--- src/rtl/ram_arbiter_if.sv ---
// Bundle of the two requester ports and the RAM-side port of ram_arbiter.
// The master modport is the arbiter side. The slave modport is the
// environment side: requesters plus the RAM.
interface ram_arbiter_if #(
    parameter int AW = 4,
    parameter int DW = 8
);
    logic          a_req;
    logic          a_we;
    logic [AW-1:0] a_addr;
    logic [DW-1:0] a_wdata;
    logic          a_gnt;
    logic          a_rvalid;
    logic [DW-1:0] a_rdata;

    logic          b_req;
    logic          b_we;
    logic [AW-1:0] b_addr;
    logic [DW-1:0] b_wdata;
    logic          b_gnt;
    logic          b_rvalid;
    logic [DW-1:0] b_rdata;

    logic          ram_wr_enb;
    logic [AW-1:0] ram_wr_addr;
    logic [DW-1:0] ram_data_in;
    logic          ram_rd_enb;
    logic [AW-1:0] ram_rd_addr;
    logic [DW-1:0] ram_data_out;

    logic          busy;

    modport master (
        input  a_req, a_we, a_addr, a_wdata,
        output a_gnt, a_rvalid, a_rdata,
        input  b_req, b_we, b_addr, b_wdata,
        output b_gnt, b_rvalid, b_rdata,
        output ram_wr_enb, ram_wr_addr, ram_data_in,
        output ram_rd_enb, ram_rd_addr,
        input  ram_data_out,
        output busy
    );

    modport slave (
        output a_req, a_we, a_addr, a_wdata,
        input  a_gnt, a_rvalid, a_rdata,
        output b_req, b_we, b_addr, b_wdata,
        input  b_gnt, b_rvalid, b_rdata,
        input  ram_wr_enb, ram_wr_addr, ram_data_in,
        input  ram_rd_enb, ram_rd_addr,
        output ram_data_out,
        input  busy
    );
endinterface

--- src/rtl/ram_arbiter.sv ---
// Round-robin arbiter and sequencer that shares one RAM between requesters A and B.
// One command is in flight at a time: IDLE -> ISSUE -> (write) IDLE,
// or IDLE -> ISSUE -> WAIT x RD_LAT -> RESP -> IDLE for a read.
module ram_arbiter #(
    parameter int AW     = 4,
    parameter int DW     = 8,
    parameter int RD_LAT = 1
) (
    input logic          clk,
    input logic          rst,
    ram_arbiter_if.master bus
);
    localparam logic [1:0] IDLE  = 2'd0;
    localparam logic [1:0] ISSUE = 2'd1;
    localparam logic [1:0] WAIT  = 2'd2;
    localparam logic [1:0] RESP  = 2'd3;

    localparam logic [1:0] WAIT_LAST = 2'(RD_LAT - 1);

    logic [1:0]    state;
    logic          last_win;   // 1 = B won most recently
    logic          win;        // 1 = B owns the command in flight
    logic          cmd_we;
    logic [1:0]    wait_cnt;
    logic [AW-1:0] wr_addr_q;
    logic [AW-1:0] rd_addr_q;
    logic [DW-1:0] wdata_q;
    logic [DW-1:0] a_rdata_q;
    logic [DW-1:0] b_rdata_q;
    logic          pick_b;

    // Winner selection: a lone requester wins, and on a tie the one that did not win last time wins.
    always_comb begin
        pick_b = bus.b_req && (!bus.a_req || !last_win);
    end

    // Sequencer: arbitrate in IDLE, register the command, then step through issue/wait/response.
    always_ff @(posedge clk or posedge rst) begin
        if (rst) begin
            state     <= IDLE;
            last_win  <= 1'b1;
            win       <= 1'b0;
            cmd_we    <= 1'b0;
            wait_cnt  <= '0;
            wr_addr_q <= '0;
            rd_addr_q <= '0;
            wdata_q   <= '0;
            a_rdata_q <= '0;
            b_rdata_q <= '0;
        end else begin
            case (state)
                IDLE: begin
                    if (bus.a_req || bus.b_req) begin
                        win      <= pick_b;
                        last_win <= pick_b;
                        cmd_we   <= pick_b ? bus.b_we : bus.a_we;
                        if (pick_b ? bus.b_we : bus.a_we) begin
                            wr_addr_q <= pick_b ? bus.b_addr  : bus.a_addr;
                            wdata_q   <= pick_b ? bus.b_wdata : bus.a_wdata;
                        end else begin
                            rd_addr_q <= pick_b ? bus.b_addr : bus.a_addr;
                        end
                        state <= ISSUE;
                    end
                end
                ISSUE: begin
                    wait_cnt <= '0;
                    state    <= cmd_we ? IDLE : WAIT;
                end
                WAIT: begin
                    if (wait_cnt == WAIT_LAST) begin
                        if (win) b_rdata_q <= bus.ram_data_out;
                        else     a_rdata_q <= bus.ram_data_out;
                        state <= RESP;
                    end else begin
                        wait_cnt <= wait_cnt + 2'd1;
                    end
                end
                RESP: begin
                    state <= IDLE;
                end
            endcase
        end
    end

    assign bus.a_gnt       = (state == ISSUE) && !win;
    assign bus.b_gnt       = (state == ISSUE) &&  win;
    assign bus.ram_wr_enb  = (state == ISSUE) &&  cmd_we;
    assign bus.ram_rd_enb  = (state == ISSUE) && !cmd_we;
    assign bus.ram_wr_addr = wr_addr_q;
    assign bus.ram_data_in = wdata_q;
    assign bus.ram_rd_addr = rd_addr_q;
    assign bus.a_rvalid    = (state == RESP) && !win;
    assign bus.b_rvalid    = (state == RESP) &&  win;
    assign bus.a_rdata     = a_rdata_q;
    assign bus.b_rdata     = b_rdata_q;
    assign bus.busy        = (state != IDLE);
endmodule

--- src/flat_wrapper.sv ---
// flat-port wrapper written by rule: the top's interface ports become plain ports
module ram_arbiter_flat 
#(
    parameter int AW     = 4,
    parameter int DW     = 8,
    parameter int RD_LAT = 1
)
  (clk, rst, bus_a_req, bus_a_we, bus_a_addr, bus_a_wdata, bus_a_gnt, bus_a_rvalid, bus_a_rdata, bus_b_req, bus_b_we, bus_b_addr, bus_b_wdata, bus_b_gnt, bus_b_rvalid, bus_b_rdata, bus_ram_wr_enb, bus_ram_wr_addr, bus_ram_data_in, bus_ram_rd_enb, bus_ram_rd_addr, bus_ram_data_out, bus_busy);
  ram_arbiter_if #(.AW(AW), .DW(DW)) bus_i ();
  input logic clk;
  input logic rst;
  input wire logic [$bits(bus_i.a_req)-1:0] bus_a_req;
  input wire logic [$bits(bus_i.a_we)-1:0] bus_a_we;
  input wire logic [$bits(bus_i.a_addr)-1:0] bus_a_addr;
  input wire logic [$bits(bus_i.a_wdata)-1:0] bus_a_wdata;
  output wire logic [$bits(bus_i.a_gnt)-1:0] bus_a_gnt;
  output wire logic [$bits(bus_i.a_rvalid)-1:0] bus_a_rvalid;
  output wire logic [$bits(bus_i.a_rdata)-1:0] bus_a_rdata;
  input wire logic [$bits(bus_i.b_req)-1:0] bus_b_req;
  input wire logic [$bits(bus_i.b_we)-1:0] bus_b_we;
  input wire logic [$bits(bus_i.b_addr)-1:0] bus_b_addr;
  input wire logic [$bits(bus_i.b_wdata)-1:0] bus_b_wdata;
  output wire logic [$bits(bus_i.b_gnt)-1:0] bus_b_gnt;
  output wire logic [$bits(bus_i.b_rvalid)-1:0] bus_b_rvalid;
  output wire logic [$bits(bus_i.b_rdata)-1:0] bus_b_rdata;
  output wire logic [$bits(bus_i.ram_wr_enb)-1:0] bus_ram_wr_enb;
  output wire logic [$bits(bus_i.ram_wr_addr)-1:0] bus_ram_wr_addr;
  output wire logic [$bits(bus_i.ram_data_in)-1:0] bus_ram_data_in;
  output wire logic [$bits(bus_i.ram_rd_enb)-1:0] bus_ram_rd_enb;
  output wire logic [$bits(bus_i.ram_rd_addr)-1:0] bus_ram_rd_addr;
  input wire logic [$bits(bus_i.ram_data_out)-1:0] bus_ram_data_out;
  output wire logic [$bits(bus_i.busy)-1:0] bus_busy;
  assign bus_i.a_req = bus_a_req;
  assign bus_i.a_we = bus_a_we;
  assign bus_i.a_addr = bus_a_addr;
  assign bus_i.a_wdata = bus_a_wdata;
  assign bus_a_gnt = bus_i.a_gnt;
  assign bus_a_rvalid = bus_i.a_rvalid;
  assign bus_a_rdata = bus_i.a_rdata;
  assign bus_i.b_req = bus_b_req;
  assign bus_i.b_we = bus_b_we;
  assign bus_i.b_addr = bus_b_addr;
  assign bus_i.b_wdata = bus_b_wdata;
  assign bus_b_gnt = bus_i.b_gnt;
  assign bus_b_rvalid = bus_i.b_rvalid;
  assign bus_b_rdata = bus_i.b_rdata;
  assign bus_ram_wr_enb = bus_i.ram_wr_enb;
  assign bus_ram_wr_addr = bus_i.ram_wr_addr;
  assign bus_ram_data_in = bus_i.ram_data_in;
  assign bus_ram_rd_enb = bus_i.ram_rd_enb;
  assign bus_ram_rd_addr = bus_i.ram_rd_addr;
  assign bus_i.ram_data_out = bus_ram_data_out;
  assign bus_busy = bus_i.busy;
  ram_arbiter #(.AW(AW), .DW(DW), .RD_LAT(RD_LAT)) u_core (.clk(clk), .rst(rst), .bus(bus_i));
endmodule
--- config.mk ---
export PLATFORM = ihp-sg13g2
export DESIGN_NAME = ram_arbiter_flat
export DESIGN_NICKNAME = d
export VERILOG_FILES = /design/src/rtl/ram_arbiter_if.sv /design/src/rtl/ram_arbiter.sv /design/src/flat_wrapper.sv
export SDC_FILE = /design/constraint.sdc
export NUM_CORES = 1
export LEC_CHECK = 0
export BUFFER_PORTS_ARGS = -buffer_cell sg13g2_buf_2
export CAP_MARGIN = 40
export CELL_PAD_IN_SITES_DETAIL_PLACEMENT = 0
export CELL_PAD_IN_SITES_GLOBAL_PLACEMENT = 1
export CORE_MARGIN = 24
export CORE_UTILIZATION = 39
export DETAILED_ROUTE_END_ITERATION = 6
export PLACE_DENSITY_LB_ADDON = 0.1
export SETUP_SLACK_MARGIN = 0.1
export SLEW_MARGIN = 10
export SYNTH_ARGS = -nofsm -noshare
export SYNTH_HDL_FRONTEND = slang
export SYNTH_SLANG_ARGS = --single-unit
--- constraint.sdc ---
create_clock -name clk -period 1.5 [get_ports clk]
set_input_delay 0.45 -clock clk [delete_from_list [all_inputs] [get_ports clk]]
set_output_delay 0.45 -clock clk [all_outputs]
set_load 0.02 [all_outputs]
# After elaboration in Yosys (flattened, before gate mapping)
# Index checks and enable logic that the tools add are counted.
# totals
reg_bits	39
input_bits	38
output_inout_bits	39
elab_cells	52
# op_classes
n_addsub	1
n_eq_ne	6
muxes	9
n_bitwise	2
reduce_logical	24
# op_table
op	n
$reduce_and A3 Y1	4
$mux W2	4
$mux W8	1
$pmux W2 S4	1
$logic_and A1 B1 Y1	7
$reduce_and A2 Y1	3
$eq A2 B2 Y1 const B	2
$logic_not A1 Y1	4
$logic_not A2 Y1	2
$mux W4	1
$ne A2 B1 Y1 const B	2
$pmux W2 S2	1
$reduce_bool A2 Y1	2
$add A2 B1 Y2 const B	1
$eq A2 B1 Y1 const B	1
$logic_or A1 B1 Y1	2
$ne A2 B2 Y1 const B	1
$not A1 Y1	2
$mux W1	1

# Logic depth before layout (Yosys ltp)
# Gate-level depths: netlist of run 1.
# depth
word_depth	6
depth_mapped	7
ltp_nobuf	5

# Worst setup path before layout of run 1
# Ideal clock, no wire load.
# synth_timing
path_kind	input port to flip-flop
start	input bus_a_req
end	register u_core.rd_addr_q[0] (netlist: u_core.bus.ram_rd_addr[0])
setup_time_ns	0.119
arrival_time_ns	1.021
t_required_ns	1.381
slack_ns	0.360
path_stages	4
path_buffers	0
path_cell_list	nand2b_1 -> a221oi_1 -> nand2_2 -> mux2_1
# synth_via
elab_chain_cells	6
word_cells_on_any_way	8
cone_classes	mux (2); bitwise (1); reduce/logical (5)
# synth_rtl
item	line_no	source
start, declared	flat_wrapper.sv:12	input wire logic [$bits(bus_i.a_req)-1:0] bus_a_req;
$logic_not A1 Y1	ram_arbiter.sv:34	pick_b = bus.b_req && (!bus.a_req || !last_win);
$logic_or A1 B1 Y1	ram_arbiter.sv:34	
$logic_and A1 B1 Y1	ram_arbiter.sv:34	
$mux W1	ram_arbiter.sv:57	if (pick_b ? bus.b_we : bus.a_we) begin
$not A1 Y1 (no source line)	--	
$reduce_and A3 Y1 (no source line)	--	
end signal, assigned	ram_arbiter.sv:61	rd_addr_q <= pick_b ? bus.b_addr : bus.a_addr;
end, declared	ram_arbiter.sv:26	logic [AW-1:0] rd_addr_q;
# Several ways; a longest one is shown, not always the timed one.
# A chain may end at the register's enable or synchronous reset.

# Worst setup path after layout of run 1
# layout_timing
start	register u_core.state[0]
end	output bus_a_gnt
# layout_via
elab_chain_cells	2
# layout_rtl
item	line_no	source
start, declared	ram_arbiter.sv:20	logic [1:0] state;
start signal, assigned	ram_arbiter.sv:68	state <= cmd_we ? IDLE : WAIT;
$eq A2 B1 Y1	ram_arbiter.sv:86	assign bus.a_gnt = (state == ISSUE) && !win;
$logic_and A1 B1 Y1	ram_arbiter.sv:86	
end, declared	flat_wrapper.sv:16	output wire logic [$bits(bus_i.a_gnt)-1:0] bus_a_gnt;
# No other way between the ends.

==> results.yml, run 1 <==
clock_network:
  insertion_delay_ns: 0.22
  root_buffer: "buf_4"
  clock_sinks: 39
  clock_path_buffers: 2
  cts_hold_buf: 0
  cts_made_buffers: 9
  cts_tree: "built"
  path_clk_slew_ns: 0.04
  cts_max_level: 3
sta:
  tightest_slew_ns: 0.268
  setup_slack_ns: 0.219
  max_slew_margin_pct: 89.3
  post-route-min-period_ns: 1.28
  skew_ns: 0.00779
  grt_setup_unrepaired: "false"
  fmax_ghz: 0.781
  slew_viol_final: 0
  tns_ns: 0
  drv_fanout: 0
  finalSetupViolations: 0
  finalHoldViolCount: 0
  fin_crit_sh_pct: 85.4
logic_synthesis:
  synthesis.nets: 217
  yosysWarnings: 1
  synth_area_leaders: "dfrbpq_1, mux2_1, o21ai_1"
  yosysUniqueCellTypes: 27
  ys_seq_elements: 39
  synthFlopType: "dfrbpq_1"
  synth.avg_cell_area_sq_um: 19.1
  synth_top_cell_by_area: "dfrbpq_1"
  synth_commonest_cells: "dfrbpq_1, inv_1, o21ai_1"
  seq_area_frac_synth_pct: 56.0
  syn-cell-area_sq_um: 3410
  synthMostInstantiatedCell: "dfrbpq_1"
  syn_inst: 179
  yosysTopAreaCellShare_pct: 56.0
layout:
  layout-drive-gt1-share_pct: 34.8
  multi_input_area_sq_um: 1230
  n_antenna_cell: 0
  layoutNonFillerInstCount: 279
  area_growth_pct: 26.3
  nFillCells: 512
  regArea_sq_um: 1910
  fin_util_pct: 51.0
  layout.nets: 318
route:
  wl_metal4_microns: 152
  drt_first_pass_iters: 5
  drtIter0Drc: 103
  avgRoutedWirePerCell_microns: 28.0
  dr_total_vias: 1556
  drc_errors: 0
  wl_metal2_mm: 4.14
  antenna_left: 0
  postRouteWirelength_mm: 7.81
  vias_per_cell: 5.58
  dr_wl_metal3_mm: 3.51
pwr:
  switchingPower_mw: 1.21
  p_comb_share_pct: 35.1
  p_int_mw: 2.92
  vdd_drop_max_mv: 3.28
  swShare_pct: 29.3
  seq_power_share_pct: 54.0
  p_leak_nw: 279
  p_clk_share_pct: 10.9
  total_power_mw: 4.13
  power_density_nw_per_um2: 959
global_routing:
  grt_pass1_wl_mm: 11.6
  grt-ovfl-total: 0
  grt_antenna_before_repair: 0
  grt_pass1_vias: 1674
  grt_usage_pct: 5.45
  grt_start_max_net_pins: 9
die:
  die_y_microns: 142
  core_sq_um: 8450
  rows: 24
  dieArea_sq_um: 20000
  well_tap_count: 0
  die_w_microns: 142
  ios: 77
  initial_utilization_pct: 40.4
place:
  dpl_worst_slack_ns: 0.135
  gp_congestion: 0.557
  placedCellCount: 269
  place_hpwl_mm: 6.55
  numPortBuffers: 76
setup_path:
  worst_ep_arrival_time_ns: 0.83
  max_stage_delay_ns: 0.22
  crit_path_end_kind: "primary output"
  required_ns: 1.05
  path_max_fanout: 7
  crit_type: "reg -> out"
  setup.worst_path.start_class: "flip-flop"
  slowest_stage: "dfrbpq_2"
  crit_chain: "buf_1 > nand2_1 > nor2_1 > buf_2"
worst_hold_path:
  hold_path.class: "reg -> reg"
job:
  max_cap_viol_count: 0
run_status:
  status: "finished, final reports clean"
-- what timing repair did --
item | in CTS | in global routing
endpoints found under the setup margin | 0 | 3
resized for setup | 0 | 3
setup buffers | 0 | 0
-- power groups by stage --
stage / Clock, mW / Combinational [mW] / Sequential (mW)
after floorplan: 0 / 0.724 / 2.44
after global placement: 0 / 1.47 / 2.25
after detailed placement: 0 / 1.49 / 2.25
after CTS: 0.467 / 1.49 / 2.24
after global routing: 0.519 / 1.60 / 2.29
final: 0.449 / 1.45 / 2.23
-- routing by layer --
layer	track usage, %	share of wire [%]
Metal2	13.5	53
Metal3	8.84	45
Metal4	0	1.9
Metal5	0	0.038
-- cells in the final DEF (no fill, tap or decap), types with 3 or more instances in the layout --
| cell type | Yosys | final |
|---|---|---|
| nand3_1 | 3 | 3 |
| buf_2 | 2 | 78 |
| mux2_1 | 24 | 24 |
| buf_1 | 1 | 19 |
| o21ai_1 | 31 | 31 |
| nor2_1 | 5 | 4 |
| a21oi_1 | 3 | 3 |
| buf_4 | 3 | 9 |
| and3_1 | 3 | 3 |
| nand2_2 | 3 | 3 |
| a221oi_1 | 13 | 13 |
| inv_1 | 31 | 32 |
| dfrbpq_1 | 39 | 37 |
-- state kept, by name, summed over array words and instances (netlist names) --
signal                  flops
u_core.bus.ram_wr_addr      4
u_core.wait_cnt             2
u_core.cmd_we               1
u_core.win                  1
u_core.bus.b_rdata          8
u_core.bus.ram_rd_addr      4
u_core.bus.a_rdata          8
u_core.bus.ram_data_in      8
u_core.state                2
u_core.last_win             1
-- stage by stage --
stage / area, sq um / hold WS (ns)
3_5_place_dp: 4170 / 0.307
4_1_cts: 4300 / 0.321
6_report: 4310 / 0.316
2_1_floorplan: 3410 / 0.289
5_1_grt: 4310 / 0.333
3_3_place_gp: 4170 / 0.307
-- final timing paths --
kind | start | to | slack, ns | cells past startpoint
worst max-delay path | u_core.state[0] | bus_a_gnt | 0.22 | 4
worst min-delay path | u_core.bus.ram_data_in[6] | u_core.bus.ram_data_in[6] | 0.32 | 2
worst max register to register | u_core.state[1] | u_core.bus.a_rdata[6] | 0.41 | 5
worst min register to register | u_core.bus.ram_data_in[6] | u_core.bus.ram_data_in[6] | 0.32 | 2
max in group asynchronous | rst | u_core.bus.ram_wr_addr[0] | 0.62 | 3
min in group asynchronous | rst | u_core.bus.b_rdata[4] | 0.56 | 2
-- worst max-delay path, delay by kind of cell (launching register included) --
kind / cells / cell delay (ns)
flip-flops: 1 / 0.22
AND/OR/NAND/NOR: 2 / 0.18
buffers and inverters: 2 / 0.21
-- layout make-up --
class	instances	area share (%)
inverter	33	4.34
clock buffer	9	3.03
sequential	39	44.4
clock inverter	1	0.126
timing repair buffer	97	19.6
multi-input combinational	100	28.5
-- kinds of logic (layout without fill, tap and decap cells) --
| logic type | Yosys count | in the layout | synth area share, % |
|---|---|---|---|
| buffers and inverters | 40 | 140 | 8.19 |
| DFF | 39 | 39 | 56.0 |
| muxes | 24 | 24 | 12.8 |
| AOI/OAI and AO/OA | 50 | 50 | 15.6 |
| and+or+nand+nor | 26 | 26 | 7.50 |
(Power assumes the default switching activity.)
==> run 2: changes to the inputs <==
--- a/config.mk
+++ b/config.mk
@@ -13,6 +13,7 @@
 export CORE_UTILIZATION = 39
 export DETAILED_ROUTE_END_ITERATION = 6
 export PLACE_DENSITY_LB_ADDON = 0.1
+export REMOVE_ABC_BUFFERS = 1
 export SETUP_SLACK_MARGIN = 0.1
 export SLEW_MARGIN = 10
 export SYNTH_ARGS = -nofsm -noshare
==> run 2 against run 1 <==
First-iteration DRC count rose by 56%. Global-route usage did not move. Via count down 0.32%. Register-to-register slack got worse by 0.03 ns. Clock-buffer cell count did not move. Hold slack barely moved. Total power grew 0.75%. Largest cell class unchanged. Highest routed layer unchanged.
==> results.yml, run 2 (same netlist as run 1, synthesis figures left out) <==
route:
  antenna_left: 0
  drc_errors: 0
  avgRoutedWirePerCell_microns: 28.2
  drt_first_pass_iters: 4
  postRouteWirelength_mm: 7.83
  dr_total_vias: 1551
  drtIter0Drc: 161
  vias_per_cell: 5.58
global_routing:
  grt_pass1_wl_mm: 11.6
  gr-usage-metal2_pct: 13.2
  grt_usage_pct: 5.45
  grt_pass1_vias: 1680
  grt_start_max_net_pins: 9
  busiest_layer: "Metal2"
  grt_antenna_before_repair: 0
  grt_use_metal3_pct: 9.04
  grt-ovfl-total: 0
  metal4_usage_pct: 0
clock_network:
  clock_sinks: 39
  postCtsSetupBuffers: 0
  cts_tree: "built"
  cts_made_buffers: 9
  path_clk_slew_ns: 0.04
  cts_max_level: 3
  clock_path_buffers: 2
  root_buffer: "buf_4"
  insertion_delay_ns: 0.22
die:
  core_sq_um: 8450
  die_w_microns: 142
  die_y_microns: 142
  well_tap_count: 0
  rows: 24
  initial_utilization_pct: 40.4
  dieArea_sq_um: 20000
  ios: 77
sta:
  fin_crit_sh_pct: 86.8
  grt_setup_unrepaired: "false"
  slew_viol_final: 0
  max_slew_margin_pct: 84.7
  finalHoldViolCount: 0
  tightest_slew_ns: 0.384
  fmax_ghz: 0.768
  setup_slack_ns: 0.198
  finalSetupViolations: 0
  whs_ns: 0.316
  drv_fanout: 0
  post-route-min-period_ns: 1.30
  skew_ns: 0.00339
  tns_ns: 0
setup_path:
  path_max_fanout: 7
  required_ns: 1.05
  crit_path_end_kind: "primary output"
  crit_type: "reg -> out"
  worst_ep_arrival_time_ns: 0.85
  setup.worst_path.start_class: "flip-flop"
pwr:
  p_leak_nw: 278
  vdd_drop_max_mv: 6.23
  power_density_nw_per_um2: 959
job:
  max_cap_viol_count: 0
place:
  numPortBuffers: 76
  gp_congestion: 0.534
  place_hpwl_mm: 6.46
  dpl_worst_slack_ns: 0.155
  postPlaceCellArea_sq_um: 4190
worst_hold_path:
  hold_path.class: "reg -> reg"
layout:
  final_cell_area_sq_um: 4340
  layout_common_cells: "buf_2, dfrbpq_1, inv_1, o21ai_1, mux2_1"
  final_common_cell: "buf_2"
  layout.nets: 317
  area_growth_pct: 27.2
  n_antenna_cell: 0
  layout-drive-gt1-share_pct: 36.3
run_status:
  status: "finished, final reports clean"
run 2: changes by cell type in the layout (fill, tap and decap cells not counted):
| cell | change |
|---|---|
| buf_1 | -6 |
| buf_2 | +2 |
| buf_4 | +1 |
| buf_8 | +2 |
| nor2_1 | +1 |
| nor2_2 | -1 |
run 2: through the flow:
stage	instances	power, mW	utilization (%)
final	278	4.16	51.4
after global routing	278	4.43	51.4
after CTS	278	4.22	51.3
after detailed placement	268	3.76	49.7
after global placement	268	3.74	49.7
after floorplan	172	3.10	-
run 2: metal layers:
layer / routed length (microns) / vias up
Metal5: 24 / -
Metal4: 50 / 3
Metal3: 3500 / 21
Metal2: 4250 / 669
Metal1: - / 858
run 2: cell type report:
cell class                 count  area (sq um)
fill                         503          4110
sequential                    39          1910
multi-input combinational    100          1220
timing repair buffer          96           882
inverter                      33           187
clock buffer                   9           131
clock inverter                 1          5.44
run 2: final timing paths:
path / endpoint / slack (ns) / cells after the start / from
worst max register to register: u_core.bus.ram_data_in[7] / 0.38 / 5 / u_core.state[1]
max in group asynchronous: u_core.bus.ram_rd_addr[0] / 0.64 / 3 / rst
min in group asynchronous: u_core.bus.b_rdata[5] / 0.56 / 2 / rst
worst min-delay path: u_core.cmd_we / 0.32 / 2 / u_core.cmd_we
worst max-delay path: bus_a_rvalid / 0.20 / 4 / u_core.state[0]
worst min register to register: u_core.cmd_we / 0.32 / 2 / u_core.cmd_we
run 2: critical path, stage by stage (launching register included):
cell      delay (ns)
dfrbpq_2        0.20
buf_4           0.11
inv_1           0.06
nor3_1          0.12
buf_2           0.13
run 2: power breakdown:
group / switching [mW] / internal (mW)
Clock: 0.226 / 0.222
Combinational: 0.821 / 0.668
Sequential: 0.168 / 2.06
run 2: repair_timing:
item	in CTS	in global routing
setup endpoints to repair	1	2
gates resized for setup	1	3
hold buffers	0	0
==> run 3: changes to the inputs <==
--- a/config.mk
+++ b/config.mk
@@ -5,6 +5,7 @@
 export SDC_FILE = /design/constraint.sdc
 export NUM_CORES = 1
 export LEC_CHECK = 0
+export ABC_CLOCK_PERIOD_IN_PS = 1400
 export BUFFER_PORTS_ARGS = -buffer_cell sg13g2_buf_2
 export CAP_MARGIN = 40
 export CELL_PAD_IN_SITES_DETAIL_PLACEMENT = 0
@@ -15,7 +16,7 @@
 export PLACE_DENSITY_LB_ADDON = 0.1
 export REMOVE_ABC_BUFFERS = 1
 export SETUP_SLACK_MARGIN = 0.1
-export SLEW_MARGIN = 10
+export SLEW_MARGIN = 15
 export SYNTH_ARGS = -nofsm -noshare
 export SYNTH_HDL_FRONTEND = slang
 export SYNTH_SLANG_ARGS = --single-unit
==> constraint.sdc (replaced) <==
create_clock -name clk -period 1.4 [get_ports clk]
set_input_delay 0.42 -clock clk [delete_from_list [all_inputs] [get_ports clk]]
set_output_delay 0.42 -clock clk [all_outputs]
set_load 0.02 [all_outputs]
==> run 3 against run 2 <==
Clock skew about the same. Clock power grew 8.9%. Worst setup slack got worse by 0.018 ns. Sequential share of layout area rose by 0.055 points. Critical endpoint is now bus_busy. Clock-buffer cell count unchanged. Largest power group unchanged. Wire length shrank 0.26%.
==> results.yml, run 3 (same netlist as run 1, synthesis figures left out) <==
route:
  dr_wl_metal3_mm: 3.59
  drc_errors: 0
  vias_per_cell: 5.55
  drtIter0Drc: 145
  postRouteWirelength_mm: 7.81
  wl_metal4_microns: 7
  drt_first_pass_iters: 3
  dr_total_vias: 1531
  top_layer: "Metal4"
  antenna_left: 0
  avgRoutedWirePerCell_microns: 28.3
  wl_metal2_mm: 4.21
global_routing:
  grt_pass1_vias: 1666
  grt_usage_pct: 5.42
  grt_start_max_net_pins: 9
  grt-ovfl-total: 0
  grt_pass1_wl_mm: 11.5
  grt_antenna_before_repair: 0
sta:
  post-route-min-period_ns: 1.22
  whs_ns: 0.303
  tns_ns: 0
  grt_setup_unrepaired: "false"
  max_slew_margin_pct: 88.7
  tightest_slew_ns: 0.282
  skew_ns: 0.00327
  fin_crit_sh_pct: 87.2
  drv_fanout: 0
  slew_viol_final: 0
  fmax_ghz: 0.819
  finalHoldViolCount: 0
  finalSetupViolations: 0
setup_path:
  r2r_start: "u_core.state[0]"
  required_ns: 0.98
  crit_chain: "buf_1 > nor2_2 > inv_4 > buf_2"
  reg2reg_depth: 6
  slowest_stage: "dfrbpq_2"
  crit_type: "reg -> out"
  max_stage_delay_ns: 0.20
  r2r-end: "u_core.bus.ram_data_in[4]"
  path_max_fanout: 7
  crit_path_end_kind: "primary output"
  worst_ep_arrival_time_ns: 0.80
  reg2reg_setup_slack_ns: 0.27
  setup.worst_path.start_class: "flip-flop"
clock_network:
  cts_hold_buf: 0
  insertion_delay_ns: 0.22
  root_buffer: "buf_4"
  path_clk_slew_ns: 0.04
  clock_sinks: 39
  clock_path_buffers: 2
  cts_tree: "built"
  cts_made_buffers: 9
  cts_max_level: 3
layout:
  n_antenna_cell: 0
  nFillCells: 507
  layout-drive-gt1-share_pct: 37.3
  layout_common_cells: "buf_2, dfrbpq_1, inv_1, o21ai_1, mux2_1"
  area_growth_pct: 27.1
  layout.nets: 315
  final_common_cell: "buf_2"
die:
  ios: 77
  dieArea_sq_um: 20000
  core_sq_um: 8450
  die_y_microns: 142
  die_w_microns: 142
  well_tap_count: 0
  initial_utilization_pct: 40.4
  rows: 24
run_status:
  status: "finished, final reports clean"
worst_hold_path:
  hold_end: "u_core.wait_cnt[0]"
  hp-start: "u_core.state[0]"
  hold_path.class: "reg -> reg"
  hold_depth: 1
pwr:
  power_density_nw_per_um2: 1030
  p_leak_nw: 279
  vdd_drop_max_mv: 6.85
job:
  max_cap_viol_count: 0
place:
  place_hpwl_mm: 6.32
  numPortBuffers: 76
  gp_congestion: 0.536
run 3: per-stage QoR:
stage                     setup WS [ns]  cells  instance area [sq um]  utilization (%)  total power, mW
final                             0.179    276                   4340             51.3             4.47
after global routing              0.108    276                   4340             51.3             4.75
after CTS                         0.100    275                   4310             51.1             4.51
after detailed placement         0.0812    265                   4160             49.2             4.00
after global placement            0.110    265                   4160             49.2             3.99
after floorplan                  0.0935    172                   3320                -             3.32
run 3: layout make-up:
| cell class | instances | area [sq um] | area share, % |
|---|---|---|---|
| multi-input cells | 100 | 1240 | 28.5 |
| repair buffers | 94 | 862 | 19.9 |
| inverters | 33 | 187 | 4.31 |
| flip-flops and latches | 39 | 1910 | 44.1 |
| clock inverters | 1 | 5.44 | 0.126 |
| clock buffers | 9 | 131 | 3.01 |
run 3: critical path, delay by kind of cell (launching register included):
kind	cells	cell delay, ns
buffers and inverters	3	0.26
flip-flops	1	0.20
AND/OR/NAND/NOR	1	0.11
run 3: power breakdown:
part,total [mW],switching [mW],internal (mW)
Combinational,1.60,0.881,0.721
Sequential,2.38,0.179,2.21
Clock,0.488,0.250,0.238
Total,4.47,1.31,3.16
run 3: worst max-delay path by stage:
stage	startpoint	to
after floorplan	rst	u_core.bus.a_rdata[0]
after global placement	bus_a_req	u_core.bus.ram_data_in[3]
after detailed placement	bus_a_req	u_core.bus.ram_data_in[4]
after CTS	u_core.state[1]	bus_ram_rd_enb
after global routing	u_core.state[0]	bus_a_rvalid
final	u_core.state[0]	bus_busy
run 3: layer usage:
layer   up-vias  global-route usage, %
Metal1      852                      -
Metal2      675                   13.2
Metal3        4                   8.93
Metal4        0                      0
Metal5        -                      0
run 3: what timing repair did:
| action | CTS | global route |
|---|---|---|
| setup endpoints to repair | 4 | 4 |
| resized for setup | 3 | 4 |
| gates cloned | 0 | 0 |
| setup buffers | 0 | 1 |
